--- config.mk ---
export PLATFORM = asap7
export DESIGN_NAME = uart_rx_deser_cfg_flat
export DESIGN_NICKNAME = d
export VERILOG_FILES = /design/src/rtl/uart_rx_deser_cfg_if.sv /design/src/rtl/uart_rx_deser_cfg.sv /design/src/flat_wrapper.sv
export SDC_FILE = /design/constraint.sdc
export NUM_CORES = 1
export LEC_CHECK = 0
export BUFFER_PORTS_ARGS = -buffer_cell BUFx2_ASAP7_75t_R
export CAP_MARGIN = 0
export CORE_MARGIN = 1.2
export CORE_UTILIZATION = 25
export CORNER = TC
export DETAILED_ROUTE_END_ITERATION = 10
export SYNTH_ARGS = -nofsm -noshare
export SYNTH_HDL_FRONTEND = slang
export SYNTH_SLANG_ARGS = --single-unit
export TNS_END_PERCENT = 1
--- constraint.sdc ---
# times in ps, capacitances in fF
create_clock -name clk -period 650 [get_ports clk]
set_clock_uncertainty 10 [all_clocks]
set_input_delay 97.5 -clock clk [delete_from_list [all_inputs] [get_ports clk]]
set_output_delay 97.5 -clock clk [all_outputs]
set_load 2 [all_outputs]
--- src/rtl/uart_rx_deser_cfg_if.sv ---
// Bundle between the RX sampler/FSM side (master) and the configurable deserializer (slave).
// Carries per-frame configuration, sampled bits and the published word.
interface uart_rx_deser_cfg_if #(
   parameter int Data_Width     = 8,
   parameter int Prescale_Width = 6,
   parameter int Len_Width      = 4
);
   logic                      Sampled_Bit;
   logic                      Deser_En;
   logic [Prescale_Width-1:0] Prescale;
   logic [Prescale_Width-1:0] Edge_Cnt;
   logic [Len_Width-1:0]      Data_Len;
   logic                      Msb_First;
   logic                      Par_Type;
   logic [Data_Width-1:0]     P_Data;
   logic                      Data_Valid;
   logic                      Par_Bit;
   logic [Len_Width-1:0]      Bit_Cnt;
   logic                      Abort;

   modport master (
      output Sampled_Bit, Deser_En, Prescale, Edge_Cnt, Data_Len, Msb_First, Par_Type,
      input  P_Data, Data_Valid, Par_Bit, Bit_Cnt, Abort
   );

   modport slave (
      input  Sampled_Bit, Deser_En, Prescale, Edge_Cnt, Data_Len, Msb_First, Par_Type,
      output P_Data, Data_Valid, Par_Bit, Bit_Cnt, Abort
   );
endinterface

--- src/rtl/uart_rx_deser_cfg.sv ---
// Configurable UART RX deserializer: captures bits at the mid-bit sample point and
// publishes a right-justified word plus expected parity when a frame completes.
module uart_rx_deser_cfg #(
   parameter int Data_Width     = 8,
   parameter int Prescale_Width = 6,
   parameter int Len_Width      = 4,
   parameter int Sample_Offset  = 3
) (
   input logic                clk,
   input logic                rst,
   uart_rx_deser_cfg_if.slave bus
);
   localparam int W = Data_Width;
   localparam logic [Len_Width-1:0] W_L  = Len_Width'(Data_Width);
   localparam logic [W-1:0]         ONES = '1;

   typedef enum logic [1:0] {IDLE, SHIFT, DONE} state_t;

   state_t               state_q, state_d;
   logic [W-1:0]         sr_q, sr_d;
   logic                 acc_q, acc_d;
   logic [Len_Width-1:0] cnt_q, cnt_d;
   logic [Len_Width-1:0] len_q, len_d;
   logic                 msb_q, msb_d;
   logic                 par_type_q, par_type_d;
   logic [W-1:0]         p_data_q, p_data_d;
   logic                 par_bit_q, par_bit_d;
   logic                 valid_q, valid_d;
   logic                 abort_q, abort_d;

   logic [Prescale_Width:0] sample_pt;
   logic                    strobe;
   logic [Len_Width-1:0]    eff_len;
   logic                    from_idle;
   logic                    take;
   logic [Len_Width-1:0]    cfg_len;
   logic                    cfg_msb;
   logic                    cfg_par;
   logic [W-1:0]            sr_base;
   logic                    acc_base;
   logic [Len_Width-1:0]    cnt_base;
   logic [W-1:0]            sr_shift;
   logic                    acc_shift;
   logic                    last;
   logic [W-1:0]            aligned;

   // Sum is one bit wider so a large Prescale cannot wrap onto a small Edge_Cnt.
   assign sample_pt = ({1'b0, bus.Prescale} >> 1) + (Prescale_Width + 1)'(Sample_Offset);
   assign strobe    = ({1'b0, bus.Edge_Cnt} == sample_pt);
   assign eff_len   = ((bus.Data_Len == '0) || (bus.Data_Len > W_L)) ? W_L : bus.Data_Len;

   // A strobe in the starting cycle must see the configuration being latched, not the stale copy.
   assign from_idle = (state_q == IDLE);
   assign take      = strobe && bus.Deser_En && (state_q != DONE);
   assign cfg_len   = from_idle ? eff_len       : len_q;
   assign cfg_msb   = from_idle ? bus.Msb_First : msb_q;
   assign cfg_par   = from_idle ? bus.Par_Type  : par_type_q;
   assign sr_base   = from_idle ? '0            : sr_q;
   assign acc_base  = from_idle ? 1'b0          : acc_q;
   assign cnt_base  = from_idle ? '0            : cnt_q;

   assign sr_shift  = cfg_msb ? {sr_base[W-2:0], bus.Sampled_Bit}
                              : {bus.Sampled_Bit, sr_base[W-1:1]};
   assign acc_shift = acc_base ^ bus.Sampled_Bit;
   assign last      = (cnt_base == cfg_len - 1'b1);
   assign aligned   = cfg_msb ? (sr_shift & ~(ONES << cfg_len))
                              : (sr_shift >> (W_L - cfg_len));

   always_comb begin
      state_d    = state_q;
      sr_d       = sr_q;
      acc_d      = acc_q;
      cnt_d      = cnt_q;
      len_d      = len_q;
      msb_d      = msb_q;
      par_type_d = par_type_q;
      p_data_d   = p_data_q;
      par_bit_d  = par_bit_q;
      valid_d    = 1'b0;
      abort_d    = 1'b0;

      case (state_q)
         IDLE: begin
            cnt_d = '0;
            if (bus.Deser_En) begin
               len_d      = eff_len;
               msb_d      = bus.Msb_First;
               par_type_d = bus.Par_Type;
               sr_d       = '0;
               acc_d      = 1'b0;
               state_d    = SHIFT;
            end
         end
         SHIFT: begin
            if (!bus.Deser_En) begin
               abort_d = 1'b1;
               cnt_d   = '0;
               state_d = IDLE;
            end
         end
         DONE: begin
            if (!bus.Deser_En) begin
               cnt_d   = '0;
               state_d = IDLE;
            end
         end
         default: state_d = IDLE;
      endcase

      if (take) begin
         sr_d  = sr_shift;
         acc_d = acc_shift;
         cnt_d = cnt_base + 1'b1;
         if (last) begin
            p_data_d  = aligned;
            par_bit_d = acc_shift ^ cfg_par;
            valid_d   = 1'b1;
            state_d   = DONE;
         end
      end
   end

   always_ff @(posedge clk or negedge rst) begin
      if (!rst) begin
         state_q    <= IDLE;
         sr_q       <= '0;
         acc_q      <= 1'b0;
         cnt_q      <= '0;
         len_q      <= '0;
         msb_q      <= 1'b0;
         par_type_q <= 1'b0;
         p_data_q   <= '0;
         par_bit_q  <= 1'b0;
         valid_q    <= 1'b0;
         abort_q    <= 1'b0;
      end else begin
         state_q    <= state_d;
         sr_q       <= sr_d;
         acc_q      <= acc_d;
         cnt_q      <= cnt_d;
         len_q      <= len_d;
         msb_q      <= msb_d;
         par_type_q <= par_type_d;
         p_data_q   <= p_data_d;
         par_bit_q  <= par_bit_d;
         valid_q    <= valid_d;
         abort_q    <= abort_d;
      end
   end

   assign bus.P_Data     = p_data_q;
   assign bus.Data_Valid = valid_q;
   assign bus.Par_Bit    = par_bit_q;
   assign bus.Bit_Cnt    = cnt_q;
   assign bus.Abort      = abort_q;
endmodule

--- src/flat_wrapper.sv ---
// flat-port wrapper written by rule: the top's interface ports become plain ports
module uart_rx_deser_cfg_flat 
#(
   parameter int Data_Width     = 8,
   parameter int Prescale_Width = 6,
   parameter int Len_Width      = 4,
   parameter int Sample_Offset  = 3
)
  (clk, rst, bus_Sampled_Bit, bus_Deser_En, bus_Prescale, bus_Edge_Cnt, bus_Data_Len, bus_Msb_First, bus_Par_Type, bus_P_Data, bus_Data_Valid, bus_Par_Bit, bus_Bit_Cnt, bus_Abort);
  uart_rx_deser_cfg_if #(.Data_Width(Data_Width), .Prescale_Width(Prescale_Width), .Len_Width(Len_Width)) bus_i ();
  input logic clk;
  input logic rst;
  input wire logic [$bits(bus_i.Sampled_Bit)-1:0] bus_Sampled_Bit;
  input wire logic [$bits(bus_i.Deser_En)-1:0] bus_Deser_En;
  input wire logic [$bits(bus_i.Prescale)-1:0] bus_Prescale;
  input wire logic [$bits(bus_i.Edge_Cnt)-1:0] bus_Edge_Cnt;
  input wire logic [$bits(bus_i.Data_Len)-1:0] bus_Data_Len;
  input wire logic [$bits(bus_i.Msb_First)-1:0] bus_Msb_First;
  input wire logic [$bits(bus_i.Par_Type)-1:0] bus_Par_Type;
  output wire logic [$bits(bus_i.P_Data)-1:0] bus_P_Data;
  output wire logic [$bits(bus_i.Data_Valid)-1:0] bus_Data_Valid;
  output wire logic [$bits(bus_i.Par_Bit)-1:0] bus_Par_Bit;
  output wire logic [$bits(bus_i.Bit_Cnt)-1:0] bus_Bit_Cnt;
  output wire logic [$bits(bus_i.Abort)-1:0] bus_Abort;
  assign bus_i.Sampled_Bit = bus_Sampled_Bit;
  assign bus_i.Deser_En = bus_Deser_En;
  assign bus_i.Prescale = bus_Prescale;
  assign bus_i.Edge_Cnt = bus_Edge_Cnt;
  assign bus_i.Data_Len = bus_Data_Len;
  assign bus_i.Msb_First = bus_Msb_First;
  assign bus_i.Par_Type = bus_Par_Type;
  assign bus_P_Data = bus_i.P_Data;
  assign bus_Data_Valid = bus_i.Data_Valid;
  assign bus_Par_Bit = bus_i.Par_Bit;
  assign bus_Bit_Cnt = bus_i.Bit_Cnt;
  assign bus_Abort = bus_i.Abort;
  uart_rx_deser_cfg #(.Data_Width(Data_Width), .Prescale_Width(Prescale_Width), .Len_Width(Len_Width), .Sample_Offset(Sample_Offset)) u_core (.clk(clk), .rst(rst), .bus(bus_i));
endmodule
* After elaboration in Yosys (flattened, before gate mapping) *
Cells that the tools add are included.

storage, ports and cells
  register bits = 32
  bits in latches = 0
  bits in writable memories = 0
  bits in read-only memories = 0
  word-level logic and storage cells = 68
  memories kept = 0

cells by class
  $add $sub $neg = 4
  multiply operators = 0
  div/mod/pow operators = 0
  order comparisons = 1
  equality and inequality tests = 6
  shift-type cells = 2
  muxes and demuxes = 27
  bitwise operators = 4
  reductions and logical operators = 13

operator list
  cell                   number
  $mux W8                6
  $mux W4                5
  $mux W1                10
  $and A8 B8 Y8          1
  $mux W2                4
  $not A8 Y8             1
  $pmux W4 S2            1
  $reduce_and A2 Y1      4
  $shl A8 B4 Y8 const A  1
  $shr A8 B4 Y8          1
  $eq A6 B7 Y1           1
  $add A5 B2 Y6 const B  1
  $add A4 B1 Y4 const B  1
  $eq A4 B4 Y1           1
  $gt A4 B4 Y1 const B   1
  $logic_not A4 Y1       1
  $pmux W2 S2            1
  $reduce_bool A2 Y1     2
  $sub A4 B1 Y4 const B  1
  $sub A4 B4 Y4 const A  1
  $ne A3 B2 Y1 const B   1
  $reduce_bool A3 Y1     1
  $eq A2 B1 Y1 const B   1
  $eq A2 B2 Y1 const B   1
  6 further kinds        8

* Depth between registers and ports, before layout *
Gate-level depths: netlist of the first run.

  word-level depth = 8
  depth in mapped cells = 11
  gate-level depth less buffers = 8

* Worst setup path after synthesis of the first run *
No wires, ideal clock.

  path type = input port to flip-flop
  from = input port bus_Prescale[1]
  to = register u_core.p_data_q[2], in the netlist u_core.bus.P_Data[2]
  setup time = 8.8 ps
  arrival = 387.6 ps
  data required time = 631.2 ps
  path slack = 243.6 ps
  stages on the path = 10
  path through = BUFx2 -> OA211x2 -> OR4x1 -> AND4x1 -> AO211x2 -> AO21x1 -> AO221x1 -> BUFx3 -> OR3x1 -> OA21x2

on the way
  cells in the longest elaborated chain, start to end = 5

RTL lines
  what                                line                      RTL
  from (decl)                         flat_wrapper.sv:15        input wire logic [$bits(bus_i.Prescale)-1:0] bus_Prescale;
  $add A5 B2 Y6                       uart_rx_deser_cfg.sv:48   assign sample_pt = ({1'b0, bus.Prescale} >> 1) + (Prescale_Width + 1)'(Sample_Offset);
  $eq A6 B7 Y1                        uart_rx_deser_cfg.sv:49   assign strobe = ({1'b0, bus.Edge_Cnt} == sample_pt);
  $logic_and A1 B1 Y1 (2 in series)   uart_rx_deser_cfg.sv:54   assign take = strobe && bus.Deser_En && (state_q != DONE);
  $reduce_and A2 Y1 (no source line)  n/a
  to (signal assigned)                uart_rx_deser_cfg.sv:144  p_data_q <= p_data_d;
  to (decl)                           uart_rx_deser_cfg.sv:26   logic [W-1:0] p_data_q, p_data_d;

Every way passes these cells.
A chain may end at the register's enable or synchronous reset.

* Worst setup path after layout of the first run *
  from = register u_core.state_q[1]
  to = register u_core.p_data_q[5], in the netlist u_core.bus.P_Data[5]

on the way
  cells in the longest elaborated chain, start to end = 6
  elaborated cells between the ends (all ways) = 17

RTL lines
  what                                                   line                      RTL
  from (decl)                                            uart_rx_deser_cfg.sv:19   state_t state_q, state_d;
  from (signal assigned)                                 uart_rx_deser_cfg.sv:137  state_q <= state_d;
  branches (longest 6 deep; another with $sub A4 B4 Y4)  n/a

Parallel ways; which one is timed is not known.

==> impl_metrics.toml, run 1 <==
[status]
run_status = "complete, no violations"

[worst_setup_path]
crit_required_ps = 678
path_buf_inv = 0
worstSetupPathType = "reg2reg"
worst_setup_path_end_kind = "flop"
crit_arrival_ps = 527
critical-path-max-stage-delay_ps = 103
cp_max_fo = 19
path_cells = "NAND2x2 > OA31x2 > AND3x1 > XOR2x2 > OAI22x1 > AO221x1 > AO221x1 > OA21x2"
critPathTopFamily = "compound AO/OA/AOI/OAI gates"
path_common_cell = "AO221x1"
crit_path_top_delay_cell = "DFFASRHQNx1"
startpoint_type = "flop"

[global_route]
busiest_layer = "M2"
grt_usage_pct = 4.58
grt_use_m2_pct = 10.7
grt_pass1_wl_um = 1250
use_m3_pct = 8.62
grt_pass1_vias = 2586
grt_max_degree = 33
grt_overflow = 0
m4_usage_pct = 1.62

[floorplan]
dieArea_um2 = 208
rows = 43
core-area_um2 = 139
dieHeight_um = 14.4
die_w_um = 14.4
ioPinCount = 37
initial_core_util_pct = 26.1

[drt]
dr_wl_m3_um = 357
wl_per_cell_um = 1.83
avgViaCountPerCell = 6.62
drt_iter0_markers = 95
vias = 2827
postRouteWirelength_um = 783
wl_m4_um = 94
drcViolationCount = 0
wl_m2_um = 311
final_antenna_net_count = 0
firstDrtPassIters = 4

[pwr]
p_comb_share_pct = 36.0
power.share.sequential_pct = 31.7
leakage_nw = 30.8
power.density_nw_per_um2 = 3160
p_sw_w = 0.0000482
power_w = 0.000134
p_int_w = 0.0000853
vdd_drop_max_v = 0.000902
power_frac_clock_pct = 32.3
switching_share_pct = 36.1

[worst_hold_path]
hp-class = "reg2reg"

[placed_design]
dpl_cell_area_um2 = 41.4
io_buffers = 35
place_congestion = 0.561
hpwl_um = 599

[timing]
period_minus_slack_ps = 499
worstMarginPinSlew_ps = 156
finalMaxSlewViolations = 0
final_hold_viol_count = 0
setup_violations = 0
max_freq_mhz = 2000
rsz0062_at_grt = "no"
setup_tns_ps = 0
hold_ws_ps = 47.3
slew_headroom_pct = 51.4
fin_crit_sh_pct = 76.8

[layout]
nNetsFinal = 363
area_growth_pct = 16.9
stdcell_area_um2 = 42.3
diodes = 0
final_common_cell = "INVx1"
final_cell_mix = "INVx1, BUFx2, DFFASRHQNx1, TIEHIx1"
drive_above_1_share_pct = 32.8

[clocking]
postCtsSetupRepairBufs = 0
cts_max_level = 2
clock_latency_ps = 54
cts_tree = "done"
cts_resized = 0
cts_root_buf = "BUFx4"
cts_sinks = 32
clockBufferDepth = 2
path_clk_slew_ps = 21
cts_buffers = 5
holdBufCountCts = 0

[synth]
syn_area_um2 = 36.2
postSynthAreaPerCell_um2 = 0.128
yosysSeqAreaShare_pct = 33.5
ys_ff_latch = 32
synth_cells = 282
synth_cell_types = 41
async_flop_share_pct = 100
yosysWarnings = 1
synth_ff_type = "DFFASRHQNx1"

[flow_run]
maxCapViolCount = 0
final timing paths:
| path | startpoint | to | slack [ps] | depth (start not counted) |
|---|---|---|---|---|
| hold / removal | u_core.len_q[2] | u_core.len_q[2] | 47 | 1 |
| setup / recovery | u_core.state_q[1] | u_core.bus.P_Data[5] | 151 | 8 |
| max in group asynchronous | rst | u_core.sr_q[7] | 546 | 1 |
| hold reg to reg | u_core.len_q[2] | u_core.len_q[2] | 47 | 1 |
| setup reg to reg | u_core.state_q[1] | u_core.bus.P_Data[5] | 151 | 8 |
| min in group asynchronous | rst | u_core.bus.Par_Bit | 56 | 1 |
stage by stage:
step                      std cells  utilization [%]  worst slack (ps)
after floorplan                 313                -               244
after global placement          420             29.9               159
after detailed placement        420             29.9               158
after CTS                       427             30.5               155
after global routing            427             30.5               134
final                           427             30.5               151
worst reg2reg max path, stage by stage, from the launching register on:
cell and delay, ps:
DFFASRHQNx1 103, NAND2x2 68, OA31x2 67, AND3x1 39, XOR2x2 35, OAI22x1 18, AO221x1 77, AO221x1 43
OA21x2 23
final cells by class:
cell class / instances / area [µm²]
inverter: 40 / 1.75
timing repair buffer: 35 / 2.55
sequential: 32 / 12.1
tap: 86 / 2.51
multi-input combinational: 195 / 21.1
clock buffer: 7 / 0.860
tie: 32 / 1.40
fill: 647 / 96.3
flip-flops by register name, summed over array words and instances (netlist names):
register	flops
u_core.bus.P_Data	8
u_core.sr_q	8
u_core.bus.Bit_Cnt	4
u_core.len_q	4
u_core.state_q	2
u_core.acc_q	1
u_core.bus.Abort	1
u_core.bus.Data_Valid	1
u_core.bus.Par_Bit	1
u_core.msb_q	1
u_core.par_type_q	1
logic make-up after synthesis:
logic type	synth area share [%]
other	0.121
XOR/XNOR	4.92
flip-flops	33.5
AO/OA/AOI/OAI	31.4
AND/OR/NAND/NOR	21.6
buffers and inverters	8.02
adder cells (fa/ha/maj)	0.363
cells in the mapped netlist (2+ instances only):
library cell	n	area share [%]
AO221x1	5	2.0
AOI21x1	3	0.97
OA211x2	9	2.9
DFFASRHQNx1	32	34
AOI211x1	2	0.97
INVx1	40	4.8
OR2x2	6	1.5
BUFx2	11	2.2
OA31x2	3	1.8
OR3x1	18	4.4
OA21x2	26	7.3
AO22x1	4	1.5
OAI22x1	2	0.81
AO32x1	9	2.9
NOR2x1	8	1.9
NAND2x1	19	4.6
XNOR2x2	5	2.2
OAI21x1	5	1.6
AND2x2	8	1.9
XOR2x2	5	2.2
AO21x1	26	6.3
OR4x1	3	0.85
OR5x1	2	0.64
AND3x1	13	3.1
NAND3x1	2	0.89
power groups by stage:
stage          Sequential [W]  Combinational [W]   Clock, W
3_5_place_dp        0.0000434          0.0000477          0
6_report            0.0000423          0.0000480  0.0000431
3_3_place_gp        0.0000433          0.0000474          0
4_1_cts             0.0000423          0.0000479  0.0000441
5_1_grt             0.0000425          0.0000503  0.0000460
2_1_floorplan       0.0000415          0.0000422          0
layer usage:
metal,share of wire (%),vias to the layer above
M3,46,185
M6,0,0
M2,40,1540
M7,0,-
M4,12,18
M5,2.6,0
M1,-,1084
Note: power is estimated with default switching activity, not from simulation.
==> run 2, diff against run 1 <==
Clock period 650 ps to 520 ps, I/O delays scaled along.
==> run 2 against run 1 <==
Effect of this change:
- sequential power rose by 20%
- clock-buffer cell count stayed put
- cell count rose by 0.94%
- routed wire length grew 1.7%
- worst hold slack got worse by 13 ps
- cell area is 0.83% higher
- fmax up 12%
- global-route usage increased by 0.10 points
- worst setup slack worse by 75 ps
- via count rose by 0.71%
- total power rose by 26%
- largest cell class unchanged
==> impl_metrics.toml, run 2 (synthesis gave the netlist of run 1 again) <==
[status]
run_status = "complete, no violations"

[timing]
fin_crit_sh_pct = 85.5
period_minus_slack_ps = 445
max_freq_mhz = 2250
slew_headroom_pct = 53.3
setup_violations = 0
finalMaxSlewViolations = 0
setup_tns_ps = 0
rsz0062_at_grt = "no"
worstMarginPinSlew_ps = 149
hold_ws_ps = 34.4
final_hold_viol_count = 0

[clocking]
cts_root_buf = "BUFx4"
cts_tree = "done"
cts_buffers = 5
cts_sinks = 32
postCtsSetupRepairBufs = 0
clockBufferDepth = 2
cts_max_level = 2
clock_latency_ps = 55
cts_resized = 0
holdBufCountCts = 0
path_clk_slew_ps = 21

[drt]
postRouteWirelength_um = 796
final_antenna_net_count = 0
avgViaCountPerCell = 6.61
wl_m4_um = 78
firstDrtPassIters = 4
drt_iter0_markers = 117
wl_per_cell_um = 1.85
drcViolationCount = 0
vias = 2847
dr_wl_m3_um = 358
wl_m2_um = 335

[floorplan]
dieArea_um2 = 208
initial_core_util_pct = 26.1
ioPinCount = 37
core-area_um2 = 139
rows = 43
die_w_um = 14.4
dieHeight_um = 14.4

[layout]
final_common_cell = "INVx1"
fillers = 640
nNetsFinal = 367
area_growth_pct = 17.9
diodes = 0
stdcell_count = 431
final_cell_mix = "INVx1, BUFx2, DFFASRHQNx1, TIEHIx1"
drive_above_1_share_pct = 33.6

[worst_setup_path]
worstRegToRegCells = 9
crit_required_ps = 560
regToRegSetupSlack_ps = 75
crit_arrival_ps = 485
worst_setup_path_end_kind = "flop"
timing.rr.end = "u_core.bus.P_Data[3]"
crit_start = "u_core.state_q[1]"
r2r_start = "u_core.state_q[1]"
cp_max_fo = 13
worstSetupPathType = "reg2reg"
startpoint_type = "flop"

[pwr]
vdd_drop_max_v = 0.00102
leakage_nw = 31.3
power.density_nw_per_um2 = 3950

[placed_design]
hpwl_um = 602
io_buffers = 35
place_congestion = 0.567
placedCellCount = 424

[global_route]
grt_pass1_wl_um = 1290
grt_pass1_vias = 2597
grt_max_degree = 33
grt_usage_pct = 4.68
grt_overflow = 0

[flow_run]
maxCapViolCount = 0

[worst_hold_path]
min_to = "u_core.state_q[0]"
worstHoldStart = "bus_Deser_En"
worstHoldPathCells = 2
hp-class = "in2reg"
[run 2: cell count changes in the layout (fill, tap and decap cells not counted), sizes merged]
cell  before  now
BUF       42   46
[run 2: cell type report]
class	count	area [µm²]	area share [%]
sequential	32	12.1	28.4
inverter	40	1.75	4.10
tie	32	1.40	3.28
tap	86	2.51	5.88
clock buffer	7	0.860	2.02
timing repair buffer	39	2.90	6.80
multi-input combinational	195	21.1	49.5
[run 2: metrics by stage]
stage               power, W  utilization (%)  worst slack [ps]  cell area (µm²)
finish              0.000168             30.8              75.4             42.6
global route        0.000175             30.8              61.7             42.6
CTS                 0.000169             30.8              77.0             42.6
detailed placement  0.000115             30.2              81.3             41.8
global placement    0.000114             30.2              83.9             41.8
floorplan           0.000105                -               123             37.5
[run 2: how the worst max path moves through the flow]
stage                                end
floorplan           u_core.bus.P_Data[4]
finish              u_core.bus.P_Data[3]
global route        u_core.bus.P_Data[3]
detailed placement  u_core.bus.P_Data[3]
CTS                 u_core.bus.P_Data[3]
global placement    u_core.bus.P_Data[3]
[run 2: metal layers]
layer,track usage [%],up-vias
M6,0,0
M2,11.0,1589
M7,0,-
M5,1.55,2
M4,1.77,17
M3,8.67,147
M1,-,1092
[run 2: critical path: stages (launching register included)]
cell,delay [ps]
DFFASRHQNx1,72
BUFx3,36
AO21x1,24
OA31x2,47
AND2x4,37
XNOR2x1,28
OR4x1,45
AO221x1,68
AO221x1,48
OA21x2,19
[run 2: report_power, final]
group,switching (W),internal [W]
Sequential,0.00000200,0.0000488
Combinational,0.0000347,0.0000281
Clock,0.0000244,0.0000302
